File: src/rtl/word_packer_oreg.sv
// Output register of the packer: holds one packed word with its lane count and
// end-of-packet flag behind a valid/ready handshake.
module word_packer_oreg #(
    parameter int OW        = 32,
    parameter int CNT_WIDTH = 3
) (
    input  logic                 clk,
    input  logic                 rst,
    input  logic                 load_i,
    input  logic [OW-1:0]        data_i,
    input  logic [CNT_WIDTH-1:0] bytes_i,
    input  logic                 last_i,
    input  logic                 rdy_i,
    output logic [OW-1:0]        data_o,
    output logic [CNT_WIDTH-1:0] bytes_o,
    output logic                 last_o,
    output logic                 vld_o,
    output logic                 free_o
);

    logic [OW-1:0]        data_q,  data_d;
    logic [CNT_WIDTH-1:0] bytes_q, bytes_d;
    logic                 last_q,  last_d;
    logic                 vld_q,   vld_d;

    // A new word may enter when the register is empty or is being drained now.
    assign free_o = !vld_q || rdy_i;

    always_comb begin
        data_d  = data_q;
        bytes_d = bytes_q;
        last_d  = last_q;
        vld_d   = vld_q;
        if (load_i) begin
            data_d  = data_i;
            bytes_d = bytes_i;
            last_d  = last_i;
            vld_d   = 1'b1;
        end else if (vld_q && rdy_i) begin
            vld_d   = 1'b0;
        end
    end

    always_ff @(posedge clk) begin
        if (rst) begin
            data_q  <= '0;
            bytes_q <= '0;
            last_q  <= 1'b0;
            vld_q   <= 1'b0;
        end else begin
            data_q  <= data_d;
            bytes_q <= bytes_d;
            last_q  <= last_d;
            vld_q   <= vld_d;
        end
    end

    assign data_o  = data_q;
    assign bytes_o = bytes_q;
    assign last_o  = last_q;
    assign vld_o   = vld_q;

endmodule

File: src/rtl/word_packer.sv
// Packs narrow input beats into LANES-wide words; a packet end flushes a
// partial word. One word can wait in the accumulator behind the output register.
module word_packer #(
    parameter int IN_WIDTH = 8,
    parameter int LANES    = 4
) (
    input  logic                                 clk,
    input  logic                                 rst,
    input  logic [IN_WIDTH-1:0]                  idata,
    input  logic                                 idata_vld,
    output logic                                 idata_rdy,
    input  logic                                 ilast,
    output logic [IN_WIDTH*LANES-1:0]            odata,
    output logic                                 odata_vld,
    input  logic                                 odata_rdy,
    output logic [$clog2(LANES+1)-1:0]           obytes,
    output logic                                 olast
);

    localparam int OW        = IN_WIDTH * LANES;
    localparam int CNT_WIDTH = $clog2(LANES + 1);

    typedef enum logic {FILLING = 1'b0, PENDING = 1'b1} state_t;

    state_t               state_q, state_d;
    logic [OW-1:0]        acc_q,   acc_d;
    logic [CNT_WIDTH-1:0] cnt_q,   cnt_d;
    logic                 last_q,  last_d;
    logic                 rdy_q,   rdy_d;

    logic [OW-1:0]        acc_beat;
    logic [OW-1:0]        ld_data;
    logic [CNT_WIDTH-1:0] ld_bytes;
    logic                 ld_last;
    logic                 load;
    logic                 out_free;
    logic                 shift_in;
    logic                 complete;

    assign shift_in = idata_vld && rdy_q;
    assign complete = (cnt_q == CNT_WIDTH'(LANES - 1)) || ilast;

    always_ff @(posedge clk) begin
        if (rst) begin
            state_q <= FILLING;
            acc_q   <= '0;
            cnt_q   <= '0;
            last_q  <= 1'b0;
            rdy_q   <= 1'b1;
        end else begin
            state_q <= state_d;
            acc_q   <= acc_d;
            cnt_q   <= cnt_d;
            last_q  <= last_d;
            rdy_q   <= rdy_d;
        end
    end

    always_comb begin
        state_d = state_q;
        case (state_q)
            FILLING: if (shift_in && complete && !out_free) state_d = PENDING;
            PENDING: if (out_free) state_d = FILLING;
            default: state_d = FILLING;
        endcase
    end

    // Accumulator update and the word offered to the output register.
    always_comb begin
        acc_beat = acc_q;
        for (int i = 0; i < LANES; i++) begin
            if (cnt_q == CNT_WIDTH'(i)) acc_beat[i*IN_WIDTH +: IN_WIDTH] = idata;
        end
        acc_d    = acc_q;
        cnt_d    = cnt_q;
        last_d   = last_q;
        load     = 1'b0;
        ld_data  = acc_beat;
        ld_last  = ilast;
        ld_bytes = cnt_q + CNT_WIDTH'(1);
        case (state_q)
            FILLING: begin
                if (shift_in) begin
                    if (complete && out_free) begin
                        load  = 1'b1;
                        acc_d = '0;
                        cnt_d = '0;
                    end else if (complete) begin
                        acc_d  = acc_beat;
                        last_d = ilast;
                    end else begin
                        acc_d = acc_beat;
                        cnt_d = cnt_q + CNT_WIDTH'(1);
                    end
                end
            end
            PENDING: begin
                ld_data = acc_q;
                ld_last = last_q;
                if (out_free) begin
                    load  = 1'b1;
                    acc_d = '0;
                    cnt_d = '0;
                end
            end
            default: ;
        endcase
        rdy_d = (state_d == FILLING);
    end

    word_packer_oreg #(
        .OW        (OW),
        .CNT_WIDTH (CNT_WIDTH)
    ) u_oreg (
        .clk     (clk),
        .rst     (rst),
        .load_i  (load),
        .data_i  (ld_data),
        .bytes_i (ld_bytes),
        .last_i  (ld_last),
        .rdy_i   (odata_rdy),
        .data_o  (odata),
        .bytes_o (obytes),
        .last_o  (olast),
        .vld_o   (odata_vld),
        .free_o  (out_free)
    );

    assign idata_rdy = rdy_q;

endmodule
File: config.mk
export PLATFORM = asap7
export DESIGN_NAME = word_packer
export DESIGN_NICKNAME = d
export VERILOG_FILES = /design/src/rtl/word_packer_oreg.sv /design/src/rtl/word_packer.sv
export SDC_FILE = /design/constraint.sdc
export NUM_CORES = 1
export LEC_CHECK = 0
export BUFFER_PORTS_ARGS = -buffer_cell BUFx4_ASAP7_75t_R
export CORE_UTILIZATION = 45
export CORNER = BC
export CTS_CLUSTER_SIZE = 30
export DETAILED_ROUTE_END_ITERATION = 12
export GPL_TIMING_DRIVEN = 0
export PLACE_DENSITY_LB_ADDON = 0.1
export SLEW_MARGIN = 0
export SYNTH_ARGS = -nofsm -noshare
export SYNTH_HDL_FRONTEND = slang
export SYNTH_SLANG_ARGS = --single-unit
File: constraint.sdc
# times in ps, capacitances in fF
create_clock -name clk -period 420 [get_ports clk]
set_input_delay 84 -clock clk [delete_from_list [all_inputs] [get_ports clk]]
set_output_delay 84 -clock clk [all_outputs]
set_load 0.5 [all_outputs]
==> results of run 1 <==
[state kept, by name (all words and copies together) (netlist names)]
name,cells
acc_q,32
cnt_q,3
idata_rdy,1
last_q,1
state_q,1
u_oreg.bytes_o,3
u_oreg.data_o,32
u_oreg.last_o,1
u_oreg.vld_o,1
[stage by stage]
step	util, %	cell area, um^2
6_report	53.2	69.1
5_1_grt	53.2	69.1
4_1_cts	53.2	69.1
3_5_place_dp	51.9	67.3
3_3_place_gp	51.9	67.3
2_1_floorplan	-	59.8
[Yosys cell counts (all sizes together) (8+ instances only)]
cell    number
OR2          9
NOR2        12
DFFHQN      75
OA21         9
AOI21       20
AND5         8
NAND2       16
AOI211      35
OAI22       32
OAI21       16
AND4         9
AND2        34
AND3         9
BUF         42
AO21        11
INV         53
OA211       36
[final timing paths]
| check | from | endpoint | cells past startpoint |
|---|---|---|---|
| worst max-delay path | state_q$_SDFF_PP0_ | u_oreg.data_o[14]$_SDFFE_PP0P_ | 8 |
| worst min-delay path | u_oreg.data_o[15]$_SDFFE_PP0P_ | u_oreg.data_o[15]$_SDFFE_PP0P_ | 1 |
| worst max register to register | state_q$_SDFF_PP0_ | u_oreg.data_o[14]$_SDFFE_PP0P_ | 8 |
| worst min register to register | u_oreg.data_o[15]$_SDFFE_PP0P_ | u_oreg.data_o[15]$_SDFFE_PP0P_ | 1 |
[power groups by stage]
stage,Sequential [mW],Clock (mW),Combinational (mW)
after floorplan,0.302,0,0.0733
after global placement,0.302,0,0.105
after detailed placement,0.303,0,0.105
after CTS,0.293,0.189,0.105
after global routing,0.293,0.198,0.109
final,0.293,0.186,0.104
[metal layers]
layer,wire (um),GRT usage (%)
M2,546,21.5
M4,78,2.16
M6,0,0
M7,0,0
M3,587,16.7
M5,42,3.28
[cells by family (layout without fill, tap and decap cells)]
group           Yosys count  count (layout)  share of synthesized area (%)
compound gates          160             160                           35.5
xor+xnor                  1               1                          0.268
buf+inv                  95             161                           11.2
flops                    75              75                           36.6
simple gates            106             106                           16.5
[worst reg2reg max path: cells and delay by family, from the launching register on]
kind,cells,stage delay (ps)
buffers and inverters,4,66
AO/OA/AOI/OAI,3,60
flip-flops,1,54
AND/OR/NAND/NOR,1,19
[cell type report]
| type | count | area, um^2 |
|---|---|---|
| buffer | 42 | 4.34 |
| clock buffer | 13 | 1.50 |
| clock inverter | 3 | 0.219 |
| fill | 701 | 60.8 |
| inverter | 53 | 2.33 |
| multi-input combinational | 267 | 31.2 |
| sequential | 75 | 21.9 |
| tap | 84 | 2.45 |
| timing repair buffer | 50 | 5.10 |
==> impl_metrics.prom, run 1 <==
# TYPE chip_impl_metric gauge
chip_impl_info{name="status",value="completed"} 1
chip_impl_metric{name="nNetsFinal",unit=""} 511
chip_impl_info{name="worst-setup-path-type",value="reg2reg"} 1
chip_impl_metric{name="first_pass_iters",unit=""} 4
chip_impl_metric{name="chipWidth",unit="um"} 13.5
chip_impl_metric{name="yosysWarnings",unit=""} 1
chip_impl_metric{name="fraction_of_layout_cells_with_a_size_suffix_above_1",unit="%"} 39.8
chip_impl_metric{name="period_share",unit="%"} 50.5
chip_impl_info{name="critical_path.cell_chain",value="INVx2, BUFx6f, AOI211x1, NOR3x1, BUFx6f, BUFx6f, OA211x2, AOI211x1"} 1
chip_impl_metric{name="max_slew.worst_pin.slew",unit="ps"} 53.8
chip_impl_info{name="cts_root_buffer",value="BUFx4_ASAP7_75t_R"} 1
chip_impl_metric{name="worst_hold_slack",unit="ps"} 40.2
chip_impl_info{name="end_kind",value="flip-flop"} 1
chip_impl_metric{name="fin_total_pwr",unit="mW"} 0.583
chip_impl_info{name="critical_path.startpoint_type",value="flip-flop"} 1
chip_impl_metric{name="critPathMaxFanout",unit=""} 10
chip_impl_metric{name="grt_first_pass_wirelength",unit="um"} 2030
chip_impl_metric{name="timing_hold_violations_final",unit=""} 0
chip_impl_metric{name="placement.setup.worst_slack",unit="ps"} 175
chip_impl_metric{name="seq_area_frac_synth",unit="%"} 36.6
chip_impl_info{name="ys_dominant_reg_cell",value="DFFHQNx1_ASAP7_75t_R"} 1
chip_impl_metric{name="cts_made_buffers",unit=""} 9
chip_impl_metric{name="detail_route.iter0.violations",unit=""} 75
chip_impl_metric{name="swShare",unit="%"} 27.1
chip_impl_metric{name="grt_pass1_vias",unit=""} 4043
chip_impl_metric{name="max_cap_viol_count",unit=""} 0
chip_impl_metric{name="num_rows",unit=""} 42
chip_impl_metric{name="relSlewSlack",unit="%"} 83.2
chip_impl_metric{name="count_of_cell_types_in_the_netlist",unit=""} 29
chip_impl_metric{name="fmax",unit="MHz"} 4720
chip_impl_metric{name="internal-power",unit="mW"} 0.425
chip_impl_metric{name="post-synth-top-area-fraction",unit="%"} 36.6
chip_impl_metric{name="sum_of_overflow_across_all_layers_after_global_routing",unit=""} 0
chip_impl_metric{name="floorplan.die.height",unit="um"} 13.5
chip_impl_metric{name="worst_ep_required_time",unit="ps"} 455
chip_impl_metric{name="syn-num-nets",unit=""} 450
chip_impl_info{name="most-common-layout-cells",value="75 x DFFHQNx1_ASAP7_75t_R, 59 x BUFx4_ASAP7_75t_R, 52 x INVx1_ASAP7_75t_R"} 1
chip_impl_metric{name="power.ir.vdd_worst",unit="V"} 0.00285
chip_impl_metric{name="grt_start_max_net_pins",unit=""} 13
chip_impl_metric{name="syn-instance-count",unit=""} 437
chip_impl_metric{name="cts-resized-gates",unit=""} 0
chip_impl_info{name="leading_cell_type_in_the_layout_fill_and_taps_excluded",value="DFFHQNx1_ASAP7_75t_R"} 1
chip_impl_metric{name="dp.cells",unit=""} 571
chip_impl_metric{name="syn-mean-instance-area",unit="um^2"} 0.137
chip_impl_metric{name="synthArstFlopShare",unit="%"} 0
chip_impl_metric{name="critPathBufInv",unit=""} 4
chip_impl_info{name="tritoncts",value="built"} 1
chip_impl_metric{name="reg_clk_slew_reported_paths",unit="ps"} 18
chip_impl_metric{name="combPwrFrac",unit="%"} 17.9
chip_impl_metric{name="timing.critical_path.slowest_cell_delay",unit="ps"} 54
chip_impl_info{name="grt_setup_unrepaired",value="no"} 1
chip_impl_metric{name="finalWorstSetupSlack",unit="ps"} 208
chip_impl_metric{name="hold_fix_buffers_at_cts",unit=""} 0
chip_impl_metric{name="via_count",unit=""} 4161
chip_impl_metric{name="power_frac_seq",unit="%"} 50.2
chip_impl_metric{name="timing.final.max_slew_violations",unit=""} 0
chip_impl_metric{name="drt-vias-per-instance",unit=""} 7.09
chip_impl_info{name="timing.critical_path.mode_cell",value="BUFx6f_ASAP7_75t_R"} 1
chip_impl_metric{name="worst_ep_arrival_time",unit="ps"} 247
chip_impl_info{name="worst_path_dominant_cell_family",value="buffers and inverters"} 1
chip_impl_metric{name="detail_route.drc_violations",unit=""} 0
chip_impl_metric{name="area_delta_synth_final",unit="%"} 15.5
chip_impl_info{name="critical-path-slowest-cell",value="DFFHQNx1_ASAP7_75t_R"} 1
chip_impl_metric{name="final.min_clock_period",unit="ps"} 212
chip_impl_metric{name="setup_viol_count_final",unit=""} 0
chip_impl_metric{name="timing.clock.skew",unit="ps"} 2.84
chip_impl_metric{name="initial_utilization",unit="%"} 46.0
chip_impl_metric{name="setup-tns-final",unit="ps"} 0
chip_impl_info{name="synth.largest_area_cell",value="DFFHQNx1_ASAP7_75t_R"} 1
chip_impl_metric{name="cts_buffer_depth",unit=""} 2
chip_impl_metric{name="net-switching-power",unit="mW"} 0.158
chip_impl_metric{name="antenna_cells",unit=""} 0
chip_impl_metric{name="layout.cells.non_filler",unit=""} 587
chip_impl_metric{name="power_density",unit="nW/um^2"} 8440
chip_impl_metric{name="leakagePower",unit="nW"} 41.8
chip_impl_metric{name="portBuffers",unit=""} 50
chip_impl_metric{name="die-area",unit="um^2"} 183
chip_impl_metric{name="antenna_left",unit=""} 0
chip_impl_metric{name="regToRegSetupSlack",unit="ps"} 208
chip_impl_metric{name="clock-sinks",unit=""} 75
chip_impl_metric{name="cts.repair_timing.setup_buffer_count",unit=""} 0
chip_impl_metric{name="clock_power_share",unit="%"} 32.0
chip_impl_metric{name="mappedNetlistArea",unit="um^2"} 59.8
chip_impl_metric{name="track_usage",unit="%"} 8.90
chip_impl_metric{name="synth_seq_cells",unit=""} 75
chip_impl_metric{name="routed_wire_length_per_instance",unit="um"} 2.14
chip_impl_metric{name="worst_skew_pair.late_latency",unit="ps"} 48
chip_impl_info{name="yosys-top-cells-area",value="DFFHQNx1_ASAP7_75t_R 37%, AOI211x1_ASAP7_75t_R 10%, OAI22x1_ASAP7_75t_R 7.8%"} 1
chip_impl_info{name="hp-class",value="reg2reg"} 1
chip_impl_metric{name="gpl.final_weighted_congestion",unit=""} 0.546
chip_impl_metric{name="core",unit="um^2"} 130
chip_impl_metric{name="ioPinCount",unit=""} 51
chip_impl_metric{name="number_of_h_tree_levels",unit=""} 3
chip_impl_metric{name="wl",unit="um"} 1250
chip_impl_metric{name="place.detailed.hpwl",unit="um"} 907
Note: power is estimated with default switching activity, not from simulation.
==> run 2, diff against run 1 <==
Clock period 420 ps to 215 ps, I/O delays scaled along.
==> impl_metrics.prom, run 2 (synthesized netlist as in run 1, its figures left out) <==
# TYPE chip_impl_metric gauge
chip_impl_info{name="status",value="completed"} 1
chip_impl_metric{name="antenna_cells",unit=""} 0
chip_impl_metric{name="num_rows",unit=""} 42
chip_impl_metric{name="reg_clk_slew_reported_paths",unit="ps"} 18
chip_impl_metric{name="detail_route.iter0.violations",unit=""} 75
chip_impl_info{name="most-common-layout-cells",value="74 x DFFHQNx1_ASAP7_75t_R, 59 x BUFx4_ASAP7_75t_R, 52 x INVx1_ASAP7_75t_R"} 1
chip_impl_info{name="worst_path_dominant_cell_family",value="buffers and inverters"} 1
chip_impl_metric{name="power_density",unit="nW/um^2"} 16500
chip_impl_metric{name="first_pass_iters",unit=""} 4
chip_impl_metric{name="track_usage",unit="%"} 8.90
chip_impl_metric{name="chipWidth",unit="um"} 13.5
chip_impl_metric{name="critPathMaxFanout",unit=""} 10
chip_impl_metric{name="setup-tns-final",unit="ps"} 0
chip_impl_metric{name="floorplan.die.height",unit="um"} 13.5
chip_impl_metric{name="core",unit="um^2"} 130
chip_impl_info{name="critical_path.startpoint_type",value="flip-flop"} 1
chip_impl_metric{name="ioPinCount",unit=""} 51
chip_impl_metric{name="leakagePower",unit="nW"} 41.9
chip_impl_metric{name="cts_buffer_depth",unit=""} 2
chip_impl_metric{name="timing.reg2reg.worst_path_depth",unit=""} 8
chip_impl_info{name="critical_path.cell_chain",value="INVx2, BUFx6f, AOI211x1, NOR3x1, BUFx6f, BUFx6f, OA211x2, AOI211x1"} 1
chip_impl_metric{name="fraction_of_layout_cells_with_a_size_suffix_above_1",unit="%"} 40.0
chip_impl_metric{name="cts.repair_timing.setup_buffer_count",unit=""} 0
chip_impl_metric{name="worst_ep_arrival_time",unit="ps"} 243
chip_impl_info{name="cts_root_buffer",value="BUFx4_ASAP7_75t_R"} 1
chip_impl_metric{name="setup_viol_count_final",unit=""} 0
chip_impl_metric{name="regToRegSetupSlack",unit="ps"} 7
chip_impl_metric{name="timing_hold_violations_final",unit=""} 0
chip_impl_metric{name="gpl.final_weighted_congestion",unit=""} 0.546
chip_impl_info{name="end_kind",value="flip-flop"} 1
chip_impl_metric{name="grt_pass1_vias",unit=""} 4043
chip_impl_metric{name="dp.cells",unit=""} 571
chip_impl_metric{name="power.ir.vdd_worst",unit="V"} 0.00557
chip_impl_metric{name="layout.cells.non_filler",unit=""} 587
chip_impl_metric{name="grt_first_pass_wirelength",unit="um"} 2030
chip_impl_metric{name="worst_skew_pair.late_latency",unit="ps"} 47
chip_impl_metric{name="via_count",unit=""} 4158
chip_impl_metric{name="clock-sinks",unit=""} 75
chip_impl_metric{name="sum_of_overflow_across_all_layers_after_global_routing",unit=""} 0
chip_impl_metric{name="portBuffers",unit=""} 50
chip_impl_info{name="hold_path_startpoint",value="rst"} 1
chip_impl_info{name="hp-class",value="in2reg"} 1
chip_impl_metric{name="final.min_clock_period",unit="ps"} 208
chip_impl_metric{name="cts_made_buffers",unit=""} 9
chip_impl_metric{name="detail_route.drc_violations",unit=""} 0
chip_impl_info{name="worst-setup-path-type",value="reg2reg"} 1
chip_impl_info{name="grt_setup_unrepaired",value="no"} 1
chip_impl_info{name="rr_endpoint",value="u_oreg.data_o[14]$_SDFFE_PP0P_"} 1
chip_impl_info{name="leading_cell_type_in_the_layout_fill_and_taps_excluded",value="DFFHQNx1_ASAP7_75t_R"} 1
chip_impl_metric{name="timing.critical_path.slowest_cell_delay",unit="ps"} 52
chip_impl_metric{name="fin_total_pwr",unit="mW"} 1.14
chip_impl_metric{name="num-fill-cells",unit=""} 702
chip_impl_metric{name="fmax",unit="MHz"} 4810
chip_impl_metric{name="timing.final.max_slew_violations",unit=""} 0
chip_impl_metric{name="number_of_h_tree_levels",unit=""} 3
chip_impl_metric{name="place.detailed.hpwl",unit="um"} 907
chip_impl_metric{name="grt_start_max_net_pins",unit=""} 13
chip_impl_metric{name="wl",unit="um"} 1250
chip_impl_metric{name="max_slew.worst_pin.slew",unit="ps"} 53.8
chip_impl_metric{name="worst_hold_slack",unit="ps"} 18.9
chip_impl_metric{name="hold_fix_buffers_at_cts",unit=""} 0
chip_impl_info{name="timing.critical_path.mode_cell",value="BUFx6f_ASAP7_75t_R"} 1
chip_impl_metric{name="antenna_left",unit=""} 0
chip_impl_metric{name="area_delta_synth_final",unit="%"} 15.5
chip_impl_metric{name="worst_ep_required_time",unit="ps"} 250
chip_impl_metric{name="initial_utilization",unit="%"} 46.0
chip_impl_metric{name="period_share",unit="%"} 96.7
chip_impl_info{name="critical-path-slowest-cell",value="DFFHQNx2_ASAP7_75t_R"} 1
chip_impl_info{name="tritoncts",value="built"} 1
chip_impl_metric{name="critPathBufInv",unit=""} 4
chip_impl_metric{name="holdPathStages",unit=""} 3
chip_impl_info{name="min_delay_worst_endpoint",value="state_q$_SDFF_PP0_"} 1
chip_impl_metric{name="routed_wire_length_per_instance",unit="um"} 2.13
chip_impl_info{name="timing.rr.start",value="state_q$_SDFF_PP0_"} 1
chip_impl_metric{name="drt-vias-per-instance",unit=""} 7.08
chip_impl_metric{name="finalWorstSetupSlack",unit="ps"} 7.05
chip_impl_metric{name="nNetsFinal",unit=""} 511
chip_impl_metric{name="die-area",unit="um^2"} 183
chip_impl_metric{name="placement.setup.worst_slack",unit="ps"} 6.18
chip_impl_metric{name="timing.clock.skew",unit="ps"} 2.63
chip_impl_metric{name="relSlewSlack",unit="%"} 83.2
chip_impl_metric{name="cts-resized-gates",unit=""} 0
chip_impl_metric{name="max_cap_viol_count",unit=""} 0
==> run 2: cell count changes in the layout (fill, tap and decap cells not counted) <==
cell	change
DFFHQNx1_ASAP7_75t_R	-1
DFFHQNx2_ASAP7_75t_R	+1
==> run 2: worst max-delay path by stage <==
stage,slack [ps],cells past startpoint,to,startpoint
after global placement,6,8,acc_q[11]$_SDFFE_PP0P_,cnt_q[1]$_SDFFE_PP0P_
after floorplan,18,8,acc_q[24]$_SDFFE_PP0P_,cnt_q[1]$_SDFFE_PP0P_
final,7,8,u_oreg.data_o[14]$_SDFFE_PP0P_,state_q$_SDFF_PP0_
after CTS,6,8,u_oreg.data_o[14]$_SDFFE_PP0P_,state_q$_SDFF_PP0_
after detailed placement,6,8,acc_q[26]$_SDFFE_PP0P_,cnt_q[1]$_SDFFE_PP0P_
after global routing,2,8,u_oreg.data_o[14]$_SDFFE_PP0P_,state_q$_SDFF_PP0_
==> run 2: cell type report <==
cell class / instances / area (um^2) / area share [%]
clock buffer: 13 / 1.50 / 2.17
sequential: 75 / 21.9 / 31.7
tap: 84 / 2.45 / 3.55
multi-input combinational: 267 / 31.2 / 45.2
buffer: 42 / 4.34 / 6.29
clock inverter: 3 / 0.219 / 0.317
inverter: 53 / 2.33 / 3.38
timing repair buffer: 50 / 5.10 / 7.39
==> run 2: worst min-delay path, stage by stage <==
cell               delay [ps]
BUFx4_ASAP7_75t_R          16
OR3x1_ASAP7_75t_R          13
INVx1_ASAP7_75t_R           5
==> run 2: where the power goes <==
group | internal [mW] | switching (mW)
sequential | 0.555 | 0.0165
combinational | 0.104 | 0.0996
clock | 0.172 | 0.193
==> run 2: stage by stage <==
stage | util (%) | cell area [um^2]
floorplan | - | 59.8
global placement | 51.9 | 67.3
detailed placement | 51.9 | 67.3
CTS | 53.2 | 69.1
global route | 53.2 | 69.1
finish | 53.2 | 69.1
==> run 2: layer usage <==
layer  up-vias  routed length (um)  track usage [%]
M3         176                 586             16.7
M4          44                  78             2.16
M7           -                   0                0
M1        1666                   -                -
M2        2272                 546             21.5
M6           0                   0                0
M5           0                  42             3.28
==> run 3, diff against run 2 <==
Settings changed: CORE_MARGIN set to 2, CORE_UTILIZATION 45 to 49.
==> impl_metrics.prom, run 3 (synthesized netlist as in run 1, its figures left out) <==
# TYPE chip_impl_metric gauge
chip_impl_metric{name="worst_ep_required_time",unit="ps"} 255
chip_impl_metric{name="area_delta_synth_final",unit="%"} 14.6
chip_impl_metric{name="ioPinCount",unit=""} 51
chip_impl_info{name="critical-path-slowest-cell",value="DFFHQNx1_ASAP7_75t_R"} 1
chip_impl_metric{name="internal-power",unit="mW"} 0.802
chip_impl_metric{name="timing.critical_path.slowest_cell_delay",unit="ps"} 56
chip_impl_metric{name="via_count",unit=""} 4205
chip_impl_info{name="timing.rr.start",value="cnt_q[1]$_SDFFE_PP0P_"} 1
chip_impl_info{name="hp-class",value="in2reg"} 1
chip_impl_info{name="hold_path_startpoint",value="rst"} 1
chip_impl_metric{name="dp.cells",unit=""} 567
chip_impl_metric{name="relSlewSlack",unit="%"} 83.0
chip_impl_info{name="leading_cell_type_in_the_layout_fill_and_taps_excluded",value="DFFHQNx1_ASAP7_75t_R"} 1
chip_impl_metric{name="gpl.final_weighted_congestion",unit=""} 0.552
chip_impl_metric{name="routed_wire_length_per_instance",unit="um"} 2.24
chip_impl_metric{name="max_slew.worst_pin.slew",unit="ps"} 54.3
chip_impl_metric{name="layout.cells.non_filler",unit=""} 578
chip_impl_metric{name="finalWorstSetupSlack",unit="ps"} 6.73
chip_impl_metric{name="timing.clock.skew",unit="ps"} 2.50
chip_impl_info{name="end_kind",value="flip-flop"} 1
chip_impl_metric{name="power_density",unit="nW/um^2"} 15900
chip_impl_metric{name="final.min_clock_period",unit="ps"} 208
chip_impl_info{name="critical_path.cell_chain",value="NOR2x2, BUFx6f, AO21x1, AO22x1, BUFx6f, BUFx12f, OAI22x1, AND2x2"} 1
chip_impl_metric{name="fraction_of_layout_cells_with_a_size_suffix_above_1",unit="%"} 39.4
chip_impl_info{name="timing.critical_path.mode_cell",value="BUFx6f_ASAP7_75t_R"} 1
chip_impl_metric{name="leakagePower",unit="nW"} 41.6
chip_impl_metric{name="nNetsFinal",unit=""} 511
chip_impl_info{name="tritoncts",value="built"} 1
chip_impl_metric{name="worst_skew_pair.late_latency",unit="ps"} 47
chip_impl_metric{name="track_usage",unit="%"} 7.07
chip_impl_metric{name="grt_first_pass_wirelength",unit="um"} 2080
chip_impl_metric{name="combPwrFrac",unit="%"} 18.8
chip_impl_metric{name="grt_start_max_net_pins",unit=""} 11
chip_impl_metric{name="antenna_cells",unit=""} 0
chip_impl_metric{name="worst_hold_slack",unit="ps"} 20.5
chip_impl_metric{name="power_frac_seq",unit="%"} 52.6
chip_impl_info{name="cts_root_buffer",value="BUFx4_ASAP7_75t_R"} 1
chip_impl_metric{name="max_cap_viol_count",unit=""} 0
chip_impl_metric{name="cts_made_buffers",unit=""} 9
chip_impl_metric{name="drt-vias-per-instance",unit=""} 7.28
chip_impl_metric{name="swShare",unit="%"} 26.3
chip_impl_metric{name="critPathMaxFanout",unit=""} 10
chip_impl_metric{name="placement.setup.worst_slack",unit="ps"} 5.54
chip_impl_metric{name="number_of_h_tree_levels",unit=""} 3
chip_impl_metric{name="timing_hold_violations_final",unit=""} 0
chip_impl_info{name="worst-setup-path-type",value="reg2reg"} 1
chip_impl_info{name="critical_path.startpoint_type",value="flip-flop"} 1
chip_impl_metric{name="reg_clk_slew_reported_paths",unit="ps"} 16
chip_impl_metric{name="portBuffers",unit=""} 50
chip_impl_metric{name="setup-tns-final",unit="ps"} 0
chip_impl_metric{name="grt_pass1_vias",unit=""} 4004
chip_impl_metric{name="timing.final.max_slew_violations",unit=""} 0
chip_impl_info{name="most-common-layout-cells",value="74 x DFFHQNx1_ASAP7_75t_R, 59 x BUFx4_ASAP7_75t_R, 52 x INVx1_ASAP7_75t_R"} 1
chip_impl_metric{name="clock-sinks",unit=""} 75
chip_impl_metric{name="num-fill-cells",unit=""} 609
chip_impl_metric{name="core",unit="um^2"} 118
chip_impl_info{name="rr_endpoint",value="acc_q[10]$_SDFFE_PP0P_"} 1
chip_impl_metric{name="wl_m3",unit="um"} 626
chip_impl_metric{name="setup_viol_count_final",unit=""} 0
chip_impl_metric{name="place.detailed.hpwl",unit="um"} 941
chip_impl_metric{name="clock_power_share",unit="%"} 28.6
chip_impl_info{name="min_delay_worst_endpoint",value="state_q$_SDFF_PP0_"} 1
chip_impl_metric{name="sum_of_overflow_across_all_layers_after_global_routing",unit=""} 0
chip_impl_metric{name="post-route-util",unit="%"} 57.9
chip_impl_metric{name="detail_route.iter0.violations",unit=""} 81
chip_impl_metric{name="initial_utilization",unit="%"} 50.5
chip_impl_metric{name="cts.repair_timing.setup_buffer_count",unit=""} 0
chip_impl_info{name="status",value="completed"} 1
chip_impl_metric{name="worst_ep_arrival_time",unit="ps"} 248
chip_impl_metric{name="wl",unit="um"} 1300
chip_impl_metric{name="register_area",unit="um^2"} 21.9
chip_impl_info{name="grt_setup_unrepaired",value="no"} 1
chip_impl_metric{name="num_rows",unit=""} 40
chip_impl_metric{name="period_share",unit="%"} 96.9
chip_impl_metric{name="antenna_left",unit=""} 0
chip_impl_metric{name="regToRegSetupSlack",unit="ps"} 7
chip_impl_metric{name="cts_buffer_depth",unit=""} 2
chip_impl_metric{name="holdPathStages",unit=""} 3
chip_impl_metric{name="floorplan.die.height",unit="um"} 15.0
chip_impl_metric{name="first_pass_iters",unit=""} 4
chip_impl_metric{name="chipWidth",unit="um"} 15.0
chip_impl_metric{name="net-switching-power",unit="mW"} 0.286
chip_impl_metric{name="die-area",unit="um^2"} 226
chip_impl_metric{name="m4WireLength",unit="um"} 95
chip_impl_metric{name="fmax",unit="MHz"} 4800
chip_impl_metric{name="m2Wirelength",unit="um"} 530
chip_impl_metric{name="power.ir.vdd_worst",unit="V"} 0.00799
chip_impl_metric{name="timing.reg2reg.worst_path_depth",unit=""} 8
chip_impl_metric{name="multi_input_area",unit="um^2"} 31.2
chip_impl_metric{name="detail_route.drc_violations",unit=""} 0
## run 3: cell types whose count changed in the layout (fill, tap and decap cells not counted)
cell                delta
BUFx4f_ASAP7_75t_R     -2
INVx3_ASAP7_75t_R      -3
## run 3: critical path: cells and delay by family (launching register included)
kind,cells,cell delay (ps)
compound gates,3,56
buf+inv,3,52
flops,1,56
simple gates,2,31
## run 3: how the worst max path moves through the flow
stage                          start                            end  slack (ps)  cells past startpoint
2_1_floorplan  cnt_q[1]$_SDFFE_PP0P_         acc_q[24]$_SDFFE_PP0P_          18                      8
3_3_place_gp   cnt_q[1]$_SDFFE_PP0P_         acc_q[12]$_SDFFE_PP0P_           7                      8
3_5_place_dp   cnt_q[1]$_SDFFE_PP0P_         acc_q[23]$_SDFFE_PP0P_           6                      8
4_1_cts           state_q$_SDFF_PP0_  u_oreg.data_o[8]$_SDFFE_PP0P_           8                      8
5_1_grt        cnt_q[1]$_SDFFE_PP0P_         acc_q[23]$_SDFFE_PP0P_         0.9                      8
6_report       cnt_q[1]$_SDFFE_PP0P_         acc_q[10]$_SDFFE_PP0P_           7                      8
## run 3: through the flow
stage	power (mW)	cell area [um^2]
floorplan	0.732	59.8
global placement	0.796	67.2
detailed placement	0.796	67.2
CTS	1.09	68.5
global route	1.12	68.5
finish	1.09	68.5
## run 3: what timing repair did
item | CTS | global route
setup endpoints to repair | 0 | 4
resized for setup | 0 | 1
hold buffers | 0 | 0
## run 3: cell type report
class,instances,area share [%]
Multi-Input combinational cell,267,45.6
Clock buffer,11,1.85
Sequential cell,75,31.9
Inverter,53,3.41
Tap cell,80,3.41
Timing Repair Buffer,50,7.45
Buffer,42,6.34
## run 3: power groups by stage
stage / Sequential [mW] / Clock, mW / Combinational [mW]
after global routing: 0.573 / 0.329 / 0.215
final: 0.572 / 0.312 / 0.204
after floorplan: 0.589 / 0 / 0.143
after global placement: 0.590 / 0 / 0.205
after CTS: 0.573 / 0.316 / 0.207
after detailed placement: 0.591 / 0 / 0.206
## run 3: metal layers
layer / share of wire (%) / vias to the layer above / track usage (%)
M1: - / 1661 / -
M2: 41 / 2290 / 16.4
M3: 48 / 210 / 13.6
M4: 7.3 / 44 / 2.00
M5: 3.3 / 0 / 2.49
M6: 0 / 0 / 0
M7: 0 / - / 0
